[src/rtl/axi_arb_pkg.sv]
// Shared types and parameter helpers for the AXI5 AR stream-ID arbiter.
// The payload struct is sized for the default configuration of the top level.
package axi_arb_pkg;

  localparam int AR_ADDR_W   = 16;
  localparam int AR_ID_W     = 4;
  localparam int AR_SECSID_W = 1;
  localparam int AR_SID_W    = 3;
  localparam int AR_SSID_W   = 6;

  typedef struct packed {
    logic [AR_ADDR_W-1:0]   addr;
    logic [AR_ID_W-1:0]     id;
    logic [7:0]             len;
    logic [2:0]             size;
    logic [1:0]             burst;
    logic [AR_SECSID_W-1:0] secsid;
    logic [AR_SID_W-1:0]    sid;
    logic [AR_SSID_W-1:0]   ssid;
    logic                   ssidv;
  } ar_payload_t;

  // Requester count must be a power of two so every RID prefix maps to a requester.
  function automatic bit num_req_legal(input int n);
    return (n >= 2) && (n <= 8) && ((n & (n - 1)) == 0);
  endfunction

endpackage

[src/rtl/axi_ar_sid_arbiter_rr.sv]
// Round-robin grant logic: searches upward from ptr with wrap and returns a one-hot grant.
// The grant is forced to zero whenever the update enable is low.
module rr_arbiter #(
  parameter  int NUM_REQ = 4,
  localparam int PTR_W   = $clog2(NUM_REQ)
) (
  input  logic [NUM_REQ-1:0] req_i,
  input  logic [PTR_W-1:0]   ptr_i,
  input  logic               en_i,
  output logic [NUM_REQ-1:0] grant_o
);

  always_comb begin
    logic             found;
    logic [PTR_W-1:0] idx;
    grant_o = '0;
    found   = 1'b0;
    idx     = '0;
    for (int off = 0; off < NUM_REQ; off++) begin
      idx = ptr_i + PTR_W'(off);
      if (en_i && !found && req_i[idx]) begin
        grant_o[idx] = 1'b1;
        found        = 1'b1;
      end
    end
  end

endmodule

[src/rtl/axi_ar_sid_arbiter.sv]
// Shares one AXI5 AR channel among NUM_REQ read engines with stream-ID tagging,
// routes R beats back by ARID prefix and limits outstanding bursts per requester.
module axi_ar_sid_arbiter
  import axi_arb_pkg::*;
#(
  parameter int NUM_REQ      = 4,
  parameter int ADDR_WIDTH   = 16,
  parameter int DATA_WIDTH   = 32,
  parameter int ID_IN_WIDTH  = 2,
  parameter int ID_R_WIDTH   = ID_IN_WIDTH + $clog2(NUM_REQ),
  parameter int RRESP_WIDTH  = 3,
  parameter int SECSID_WIDTH = 1,
  parameter int SID_WIDTH    = 3,
  parameter int SSID_WIDTH   = 6,
  parameter int MAX_OUTST    = 4
) (
  input  logic                             aclk_i,
  input  logic                             areset_i,
  input  logic [NUM_REQ-1:0]               s_arvalid_i,
  output logic [NUM_REQ-1:0]               s_arready_o,
  input  logic [NUM_REQ*ADDR_WIDTH-1:0]    s_araddr_i,
  input  logic [NUM_REQ*ID_IN_WIDTH-1:0]   s_arid_i,
  input  logic [NUM_REQ*8-1:0]             s_arlen_i,
  input  logic [NUM_REQ*3-1:0]             s_arsize_i,
  input  logic [NUM_REQ*2-1:0]             s_arburst_i,
  input  logic [NUM_REQ*SECSID_WIDTH-1:0]  s_secsid_i,
  input  logic [NUM_REQ*SID_WIDTH-1:0]     s_sid_i,
  input  logic [NUM_REQ*SSID_WIDTH-1:0]    s_ssid_i,
  input  logic [NUM_REQ-1:0]               s_ssidv_i,
  output logic                             m_arvalid_o,
  input  logic                             m_arready_i,
  output logic [ADDR_WIDTH-1:0]            m_araddr_o,
  output logic [ID_R_WIDTH-1:0]            m_arid_o,
  output logic [7:0]                       m_arlen_o,
  output logic [2:0]                       m_arsize_o,
  output logic [1:0]                       m_arburst_o,
  output logic [SECSID_WIDTH-1:0]          m_arsecsid_o,
  output logic [SID_WIDTH-1:0]             m_arsid_o,
  output logic [SSID_WIDTH-1:0]            m_arssid_o,
  output logic                             m_arssidv_o,
  input  logic                             m_rvalid_i,
  output logic                             m_rready_o,
  input  logic [ID_R_WIDTH-1:0]            m_rid_i,
  input  logic [DATA_WIDTH-1:0]            m_rdata_i,
  input  logic [RRESP_WIDTH-1:0]           m_rresp_i,
  input  logic                             m_rlast_i,
  output logic [NUM_REQ-1:0]               s_rvalid_o,
  input  logic [NUM_REQ-1:0]               s_rready_i,
  output logic [ID_IN_WIDTH-1:0]           s_rid_o,
  output logic [DATA_WIDTH-1:0]            s_rdata_o,
  output logic [RRESP_WIDTH-1:0]           s_rresp_o,
  output logic                             s_rlast_o,
  output logic                             err_unroutable_o,
  output logic                             err_underflow_o
);

  localparam int IDX_W  = $clog2(NUM_REQ);
  localparam int RIDX_W = ID_R_WIDTH - ID_IN_WIDTH;

  if (!num_req_legal(NUM_REQ) || MAX_OUTST < 1 || MAX_OUTST > 15 ||
      ADDR_WIDTH != AR_ADDR_W || ID_R_WIDTH != AR_ID_W || SECSID_WIDTH != AR_SECSID_W ||
      SID_WIDTH != AR_SID_W || SSID_WIDTH != AR_SSID_W) begin : g_param_check
    $error("axi_ar_sid_arbiter: unsupported parameterisation");
  end

  ar_payload_t          arQ, arD;
  logic                 mArvalid_q;
  logic [IDX_W-1:0]     ptr_q;
  logic [3:0]           outstCnt_q [NUM_REQ];
  logic [3:0]           outstCnt_d [NUM_REQ];
  logic                 errUnroutable_q, errUnderflow_q;

  logic [NUM_REQ-1:0]   eligible, grant;
  logic                 loadOk, anyGrant;
  logic [IDX_W-1:0]     grantIdx;
  logic [RIDX_W-1:0]    rIdx;
  logic                 routable, rReadySel, rHs, lastHs;
  logic [3:0]           rCnt;

  // Reset gates the load so no requester sees s_arready while the block is held.
  assign loadOk   = !areset_i && (!mArvalid_q || m_arready_i);
  assign anyGrant = |grant;

  always_comb begin
    for (int i = 0; i < NUM_REQ; i++) begin
      eligible[i] = s_arvalid_i[i] && (outstCnt_q[i] < 4'(MAX_OUTST));
    end
  end

  rr_arbiter #(.NUM_REQ(NUM_REQ)) u_rr (
    .req_i   (eligible),
    .ptr_i   (ptr_q),
    .en_i    (loadOk),
    .grant_o (grant)
  );

  assign s_arready_o = grant;

  always_comb begin
    arD      = '0;
    grantIdx = '0;
    for (int i = 0; i < NUM_REQ; i++) begin
      if (grant[i]) begin
        grantIdx   = IDX_W'(i);
        arD.addr   = s_araddr_i[i*ADDR_WIDTH +: ADDR_WIDTH];
        arD.id     = {RIDX_W'(i), s_arid_i[i*ID_IN_WIDTH +: ID_IN_WIDTH]};
        arD.len    = s_arlen_i[i*8 +: 8];
        arD.size   = s_arsize_i[i*3 +: 3];
        arD.burst  = s_arburst_i[i*2 +: 2];
        arD.secsid = s_secsid_i[i*SECSID_WIDTH +: SECSID_WIDTH];
        arD.sid    = s_sid_i[i*SID_WIDTH +: SID_WIDTH];
        arD.ssid   = s_ssid_i[i*SSID_WIDTH +: SSID_WIDTH];
        arD.ssidv  = s_ssidv_i[i];
      end
    end
  end

  assign rIdx = m_rid_i[ID_R_WIDTH-1:ID_IN_WIDTH];

  // Decode the RID prefix by comparison so an out-of-range prefix never indexes past NUM_REQ.
  always_comb begin
    s_rvalid_o = '0;
    rReadySel  = 1'b0;
    routable   = 1'b0;
    rCnt       = '0;
    for (int i = 0; i < NUM_REQ; i++) begin
      if (rIdx == RIDX_W'(i)) begin
        routable      = 1'b1;
        s_rvalid_o[i] = m_rvalid_i;
        rReadySel     = s_rready_i[i];
        rCnt          = outstCnt_q[i];
      end
    end
  end

  assign m_rready_o = routable ? rReadySel : 1'b1;
  assign rHs        = m_rvalid_i && m_rready_o;
  assign lastHs     = rHs && m_rlast_i && routable;
  assign s_rid_o    = m_rid_i[ID_IN_WIDTH-1:0];
  assign s_rdata_o  = m_rdata_i;
  assign s_rresp_o  = m_rresp_i;
  assign s_rlast_o  = m_rlast_i;

  always_comb begin
    for (int i = 0; i < NUM_REQ; i++) begin
      logic inc, dec;
      inc           = grant[i];
      dec           = lastHs && (rIdx == RIDX_W'(i)) && (outstCnt_q[i] != 4'd0);
      outstCnt_d[i] = outstCnt_q[i];
      if (inc && !dec && outstCnt_q[i] != 4'hF) begin
        outstCnt_d[i] = outstCnt_q[i] + 4'd1;
      end else if (dec && !inc) begin
        outstCnt_d[i] = outstCnt_q[i] - 4'd1;
      end
    end
  end

  always_ff @(posedge aclk_i) begin
    if (areset_i) begin
      arQ             <= '0;
      mArvalid_q      <= 1'b0;
      ptr_q           <= '0;
      errUnroutable_q <= 1'b0;
      errUnderflow_q  <= 1'b0;
      for (int i = 0; i < NUM_REQ; i++) begin
        outstCnt_q[i] <= '0;
      end
    end else begin
      if (anyGrant) begin
        arQ        <= arD;
        mArvalid_q <= 1'b1;
        ptr_q      <= grantIdx + IDX_W'(1);
      end else if (m_arready_i) begin
        mArvalid_q <= 1'b0;
      end
      errUnroutable_q <= rHs && !routable;
      errUnderflow_q  <= lastHs && (rCnt == 4'd0);
      for (int i = 0; i < NUM_REQ; i++) begin
        outstCnt_q[i] <= outstCnt_d[i];
      end
    end
  end

  assign m_arvalid_o      = mArvalid_q;
  assign m_araddr_o       = arQ.addr;
  assign m_arid_o         = arQ.id;
  assign m_arlen_o        = arQ.len;
  assign m_arsize_o       = arQ.size;
  assign m_arburst_o      = arQ.burst;
  assign m_arsecsid_o     = arQ.secsid;
  assign m_arsid_o        = arQ.sid;
  assign m_arssid_o       = arQ.ssid;
  assign m_arssidv_o      = arQ.ssidv;
  assign err_unroutable_o = errUnroutable_q;
  assign err_underflow_o  = errUnderflow_q;

endmodule

[config.mk]
export PLATFORM = ihp-sg13g2
export DESIGN_NAME = axi_ar_sid_arbiter
export DESIGN_NICKNAME = d
export VERILOG_FILES = /design/src/rtl/axi_arb_pkg.sv /design/src/rtl/axi_ar_sid_arbiter_rr.sv /design/src/rtl/axi_ar_sid_arbiter.sv
export SDC_FILE = /design/constraint.sdc
export NUM_CORES = 1
export LEC_CHECK = 0
export BUFFER_PORTS_ARGS = -buffer_cell sg13g2_buf_2
export CAP_MARGIN = 25
export CORE_ASPECT_RATIO = 0.6
export CORE_MARGIN = 20
export CORE_UTILIZATION = 35
export CTS_CLUSTER_DIAMETER = 60
export DETAILED_ROUTE_END_ITERATION = 10
export PLACE_DENSITY_LB_ADDON = 0.25
export SLEW_MARGIN = 20
export SYNTH_ARGS = -nofsm -noshare
export SYNTH_HDL_FRONTEND = slang
export SYNTH_SLANG_ARGS = --single-unit
[constraint.sdc]
create_clock -name aclk_i -period 1.5 [get_ports aclk_i]
set_input_delay 0.15 -clock aclk_i [delete_from_list [all_inputs] [get_ports aclk_i]]
set_output_delay 0.15 -clock aclk_i [all_outputs]
set_load 0.005 [all_outputs]
==> impl_results.md, run 1 <==
* CTS Sinks at 64
* Wire per inst at 29.5 um
* Worst slew pin tran at 0.335 ns
* Final RePlAce weighted congestion at 0.614
* 1st-iter DRT viols at about 270
* Unrepaired setup endpoints after global routing: true
* Reg-to-reg startpoint: outstCnt_q[2][2]
* Syn Inst Count at ~650
* Worst Slack Setup Final at -0.0176 ns
* Vias in the first global route at approximately 6300
* Vias at 5681
* Fin Clk Skew at between 0.002 and 0.003 ns
* Hold Crit Class: input port to flop
* Setup TNS Final at -0.0176 ns
* Synth area leaders: dfrbpq_1 (35%), a221oi_1 (13%), buf_1 (7.0%)
* First-pass DRT Iterations at 4
* IO Count at 314
* P per Cell Area at 493 nW/um^2
* Starting Density at 0.360
* Rel. slew slack at 0.866
* CTS tree: built
* Top cell type by total area after synthesis: dfrbpq_1
* Failing checks: max-fanout violations, negative setup slack
* Row count at 32
* Worst Path Required at ~1.7 ns
* Die W at 247 um
* Initial antenna violation count at 0
* Clock slew at reported path FFs at 0.03 ns
* Post-cts hold buffer count at 0
* Fin Hold WS at around 0.12 ns
* F_max at roughly 660 MHz
* Yosys reg bits at 64
* Detailed Place HPWL at 24400 um
* CP Launch Type: flop
* Share of the synthesized area in the top cell type at 0.349
* Post-layout net count at 1229
* Worst slack, placed at -0.0710 ns
* Critical Path AT at 1.67 ns
* Leakage at 827 nW
* Final hold violation count at 0
* Die Span Y at 164 um
* Count leader, synth: buf_1
* Ys flop type: dfrbpq_1
* GRT Util Overall at 0.0962
* Endpoints failing setup at 1
* XOR/XNOR share of the synthesized area at 0.0113
* Hold Startpoint: areset_i
* Crit end category: flop
* Post-Syn Area at 8980 sq um
* Area Growth Syn to Fin at 47.2%
* First-pass GRT wire length at 43500 um
* Critical path class: flop to flop
* Routed Metal2 length at 14700 um
* Worst Path Max Fanout at 7
* Avg Inst Size Synth at 13.7 sq um
* Final wirelength at ~30000 um
* YS warnings at 1
* Num CTS Buffers at 17
* Final Cycle Share at 1.01
* Share of layout cells above drive strength 1 at 0.348
* Clock root cell: buf_8
* Simple-Gate Fraction of Synth Area at 0.336
* Peak supply drop at between 8 and 9 mV
* Distinct cells, synth at 37
* Max Slew Vio Count at 0
* Run status: finished with violations
* Buffers on Ports at 238
* Post-synthesis mux area share at 0.0143
* Sequential area share after synthesis at 0.349
* Top post-synthesis cells by count: buf_1 (87), a221oi_1 (83), dfrbpq_1 (64), nor2_1 (61), nand2_1 (60)
* Metal4 routed WL at 275 um
* Fin crit period at 1.52 ns
* Core area at 25000 sq um
* Post-synthesis compound-gate area fraction at 0.165
* Final ANT Viol Nets at 0
* H-Tree Depth at 4
* # diodes at 0
* Vias per cell at 5.64
* Metal3 Routed Length at 14800 um
* Max-cap violations at 0
* Grt ovf at 0
* Critical Path Source: outstCnt_q[2][2]
* Die area at 40500 sq um
* Largest family of logic cells by synthesized area: simple AND/OR/NAND/NOR gates
* Tap cells at 0
* Worst-Skew Late Latency at 0.29 ns
* # DRC at 0
* Max Buffers Root-to-Sink at 2
* Largest net degree at the start of global routing at 17
* Max-fanout violation count at 1
critical path: stages (launching register included):
cell and delay (ns):
dfrbpq_2 0.19, nor2_2 0.08, a22oi_1 0.11, o21ai_1 0.13, buf_1 0.20, buf_1 0.20
or3_1 0.12, nand3_1 0.07, a221oi_1 0.15, a221oi_1 0.13
worst paths after layout:
kind                      endpoint  slack [ns]  cells past startpoint
setup / recovery       m_arssidv_o       -0.02                      9
hold / removal    outstCnt_q[0][3]        0.12                      3
setup reg to reg       m_arssidv_o       -0.02                      9
hold reg to reg   outstCnt_q[1][3]        0.30                      2
power by group:
group	switching, mW	total (mW)	internal, mW
registers	0.0948	2.72	2.63
logic	0.733	1.58	0.847
clock network	0.621	2.21	1.59
layout by cell type (no fill, tap or decap), types with 41 or more instances in the layout:
cell type,n
tiehi,64
nand3b_1,45
a221oi_1,83
nand3_1,41
buf_2,267
nand2_1,58
inv_1,49
buf_1,67
dfrbpq_1,57
or3_1,42
nor2_1,57
state kept, by name, indices dropped and copies added, names as in the netlist:
name	count
m_arburst_o	2
ptr_q	2
m_arsize_o	3
m_arvalid_o	1
m_araddr_o	16
m_arsid_o	3
m_arid_o	4
m_arsecsid_o	1
m_arssidv_o	1
m_arssid_o	6
err_underflow_o	1
outstCnt_q	16
m_arlen_o	8
cells by family (layout without fill, tap and decap cells):
logic type	Yosys count	count (layout)
compound gates	111	111
xor+xnor	7	7
buf+inv	151	441
flops	64	64
mux	6	6
other cells	2	65
simple gates	313	313
per-layer routing:
metal / share of wire / up-vias / GRT usage
Metal4: 0.0092 / 0 / 0.000334
Metal2: 0.49 / 2614 / 0.211
Metal1: - / 2996 / -
Metal3: 0.50 / 71 / 0.177
Metal5: 0 / - / 0
layout make-up:
type                       count  area (sq um)
sequential                    64          3150
clock buffer                  17           749
tie                           65           472
inverter                      50           278
multi-input combinational    437          4780
timing repair buffer         374          3790
fill                        1471         11700
what timing repair did:
item / CTS / global route
setup endpoints to repair: 46 / 53
gates resized for setup: 29 / 51
setup buffers: 10 / 10
pin swaps: 8 / 29
through the flow:
step                      power (mW)  cell area (sq um)  std cells   util
after floorplan                 3.45               9440        717      -
after global placement          4.13              11900        973  0.477
after detailed placement        4.13              11900        973  0.477
after CTS                       6.41              12800        999  0.513
after global routing            6.80              13200       1007  0.530
final                           6.51              13200       1007  0.530
(Power assumes the default switching activity.)
==> run 2, diff against run 1 <==
TNS_END_PERCENT = 20   (was unset)
==> impl_results.md, run 2 (synthesis results as in run 1) <==
* Setup TNS Final at -0.00172 ns (+0.0159 ns)
* First-pass DRT Iterations at 4 (unchanged)
* Final hold violation count at 0 (unchanged)
* Final Cell Area at 13200 sq um (-0.52%)
* Max Slew Vio Count at 0 (unchanged)
* Peak supply drop at 8.75 mV (+2.3%)
* Clock slew at reported path FFs at 0.03 ns (about the same)
* Critical Path AT at 1.65 ns (-0.02 ns)
* Buffers on Ports at 238 (unchanged)
* Post-layout net count at 1227 (-0.16%)
* Die area at 40500 sq um (unchanged)
* Hold Crit Class: input port to flop
* CP Launch Type: flop
* Most common cell after layout, fill and taps aside: buf_2
* Vias in the first global route at 6254 (+0.064%)
* Initial antenna violation count at 0 (unchanged)
* Fin crit period at 1.50 ns (-0.0159 ns)
* CP cell instances: nor2_2, a22oi_1, o21ai_1, buf_1, buf_1, or3_1, nand3_1, a221oi_1, a221oi_1
* Critical path class: flop to flop
* Routed Metal2 length at 14600 um (-0.27%)
* Area Growth Syn to Fin at 46.4%
* Vias per cell at 5.66 (+0.38%)
* GRT Util Overall at 0.0962 (unchanged)
* CTS tree: built
* Unrepaired setup endpoints after global routing: true
* Tap cells at 0 (unchanged)
* Worst Path Max Fanout at 7 (unchanged)
* Leakage at 830 nW (+0.31%)
* Hold Startpoint: areset_i
* CTS Sinks at 64 (unchanged)
* Critical Path Max Stage Delay at 0.20 ns (about the same)
* Rel. slew slack at 0.882 (+0.0151)
* Max-fanout violation count at 1 (unchanged)
* F_max at 666 MHz (+1.1%)
* Grt ovf at 0 (unchanged)
* Crit end category: flop
* Worst-Skew Late Latency at 0.29 ns (about the same)
* Starting Density at 0.360 (unchanged)
* H-Tree Depth at 4 (unchanged)
* Share of layout cells above drive strength 1 at 0.342 (-0.00528)
* 1st-iter DRT viols at 257 (-3.7%)
* Run status: finished with violations
* First-pass GRT wire length at 43500 um (about the same)
* Fin Clk Skew at 0.00299 ns (+0.000351 ns)
* Final ANT Viol Nets at 0 (unchanged)
* Die W at 247 um (unchanged)
* Die Span Y at 164 um (unchanged)
* Vias at 5691 (+0.18%)
* Endpoints failing setup at 1 (unchanged)
* Num CTS Buffers at 17 (unchanged)
* Max Buffers Root-to-Sink at 2 (unchanged)
* Detailed Place HPWL at 24400 um (unchanged)
* # diodes at 0 (unchanged)
* Worst slew pin tran at 0.297 ns (-0.0378 ns)
* Cell Area, Placed at 11900 sq um (unchanged)
* CP top delay family: compound AO/OA/AOI/OAI gates
* Worst Slack Setup Final at -0.00172 ns (+0.0159 ns)
* Critical Path Source: outstCnt_q[2][2]
* # DRC at 0 (unchanged)
* Reg-to-reg startpoint: outstCnt_q[2][2]
* P per Cell Area at 493 nW/um^2 (about the same)
* Metal4 routed WL at 207 um (-25%)
* Final RePlAce weighted congestion at 0.614 (unchanged)
* Most frequent cells in the layout: buf_2 (264), a221oi_1 (83), buf_1 (68), tiehi (64), nand2_1 (58)
* Worst Path Required at 1.65 ns (about the same)
* Final wirelength at 29600 um (-0.42%)
* IO Count at 314 (unchanged)
* Fill count at 1474 (+0.20%)
* Critical path buffer and inverter count at 2 (unchanged)
* Wire per inst at 29.5 um (-0.22%)
* Core area at 25000 sq um (unchanged)
* Max-cap violations at 0 (unchanged)
* Metal3 Routed Length at 14800 um (-0.12%)
* Final Cycle Share at 1.00 (-0.0106)
* Crit-path slowest cell: buf_1
* Largest net degree at the start of global routing at 17 (unchanged)
* Row count at 32 (unchanged)
* Failing checks: max-fanout violations, negative setup slack
* Clock root cell: buf_8
==> run 2: cell count changes in the layout (fill, tap and decap cells not counted), sizes merged <==
cell,delta
buf,-2
==> run 2: power by group <==
| group | internal [mW] | switching, mW | total (mW) |
|---|---|---|---|
| clock | 1.59 | 0.621 | 2.21 |
| combinational | 0.823 | 0.729 | 1.55 |
| sequential | 2.63 | 0.0942 | 2.72 |
==> run 2: layout make-up <==
cell class              instances  area [sq um]  area share
multi-input cells             437          4760       0.362
repair buffers                372          3740       0.285
flip-flops and latches         64          3150       0.239
clock buffers                  17           749      0.0570
tie cells                      65           472      0.0359
inverters                      50           278      0.0211
==> run 2: worst paths after layout <==
| kind | slack (ns) | to | cells past startpoint |
|---|---|---|---|
| worst max-delay path | -0.002 | m_arssidv_o | 9 |
| worst min-delay path | 0.12 | outstCnt_q[0][3] | 3 |
| worst max register to register | -0.002 | m_arssidv_o | 9 |
| worst min register to register | 0.29 | outstCnt_q[1][3] | 2 |
==> run 2: timing repair <==
action                                  in CTS  in global routing
pin swaps                                    6                 26
endpoints found under the setup margin      46                 53
resized for setup                           27                 45
setup buffers                               10                  6
hold endpoints to repair                     0                  0
hold buffers                                 0                  0
==> run 2: worst register-to-register path: stages, from the launching register on <==
cell and delay, ns:
dfrbpq_2 0.19, nor2_2 0.08, a22oi_1 0.10, o21ai_1 0.12, buf_1 0.20, buf_1 0.20, or3_1 0.12, nand3_1 0.07
a221oi_1 0.15, a221oi_1 0.13
==> run 2: metrics by stage <==
stage               instances  power, mW  hold WS [ns]  worst slack (ns)   util
detailed placement        973       4.13         0.283           -0.0710  0.477
global placement          973       4.13         0.288           -0.0720  0.477
finish                   1005       6.49         0.121          -0.00172  0.527
floorplan                 717       3.45         0.266             0.109      -
global route             1005       6.76         0.123           -0.0881  0.527
CTS                      1000       6.41         0.106          -0.00320  0.514
==> run 2: per-layer routing <==
layer,global-route usage,part of all wire,up-vias
Metal5,0,0,-
Metal1,-,-,2991
Metal4,0.000334,0.0070,0
Metal2,0.211,0.49,2628
Metal3,0.177,0.50,72
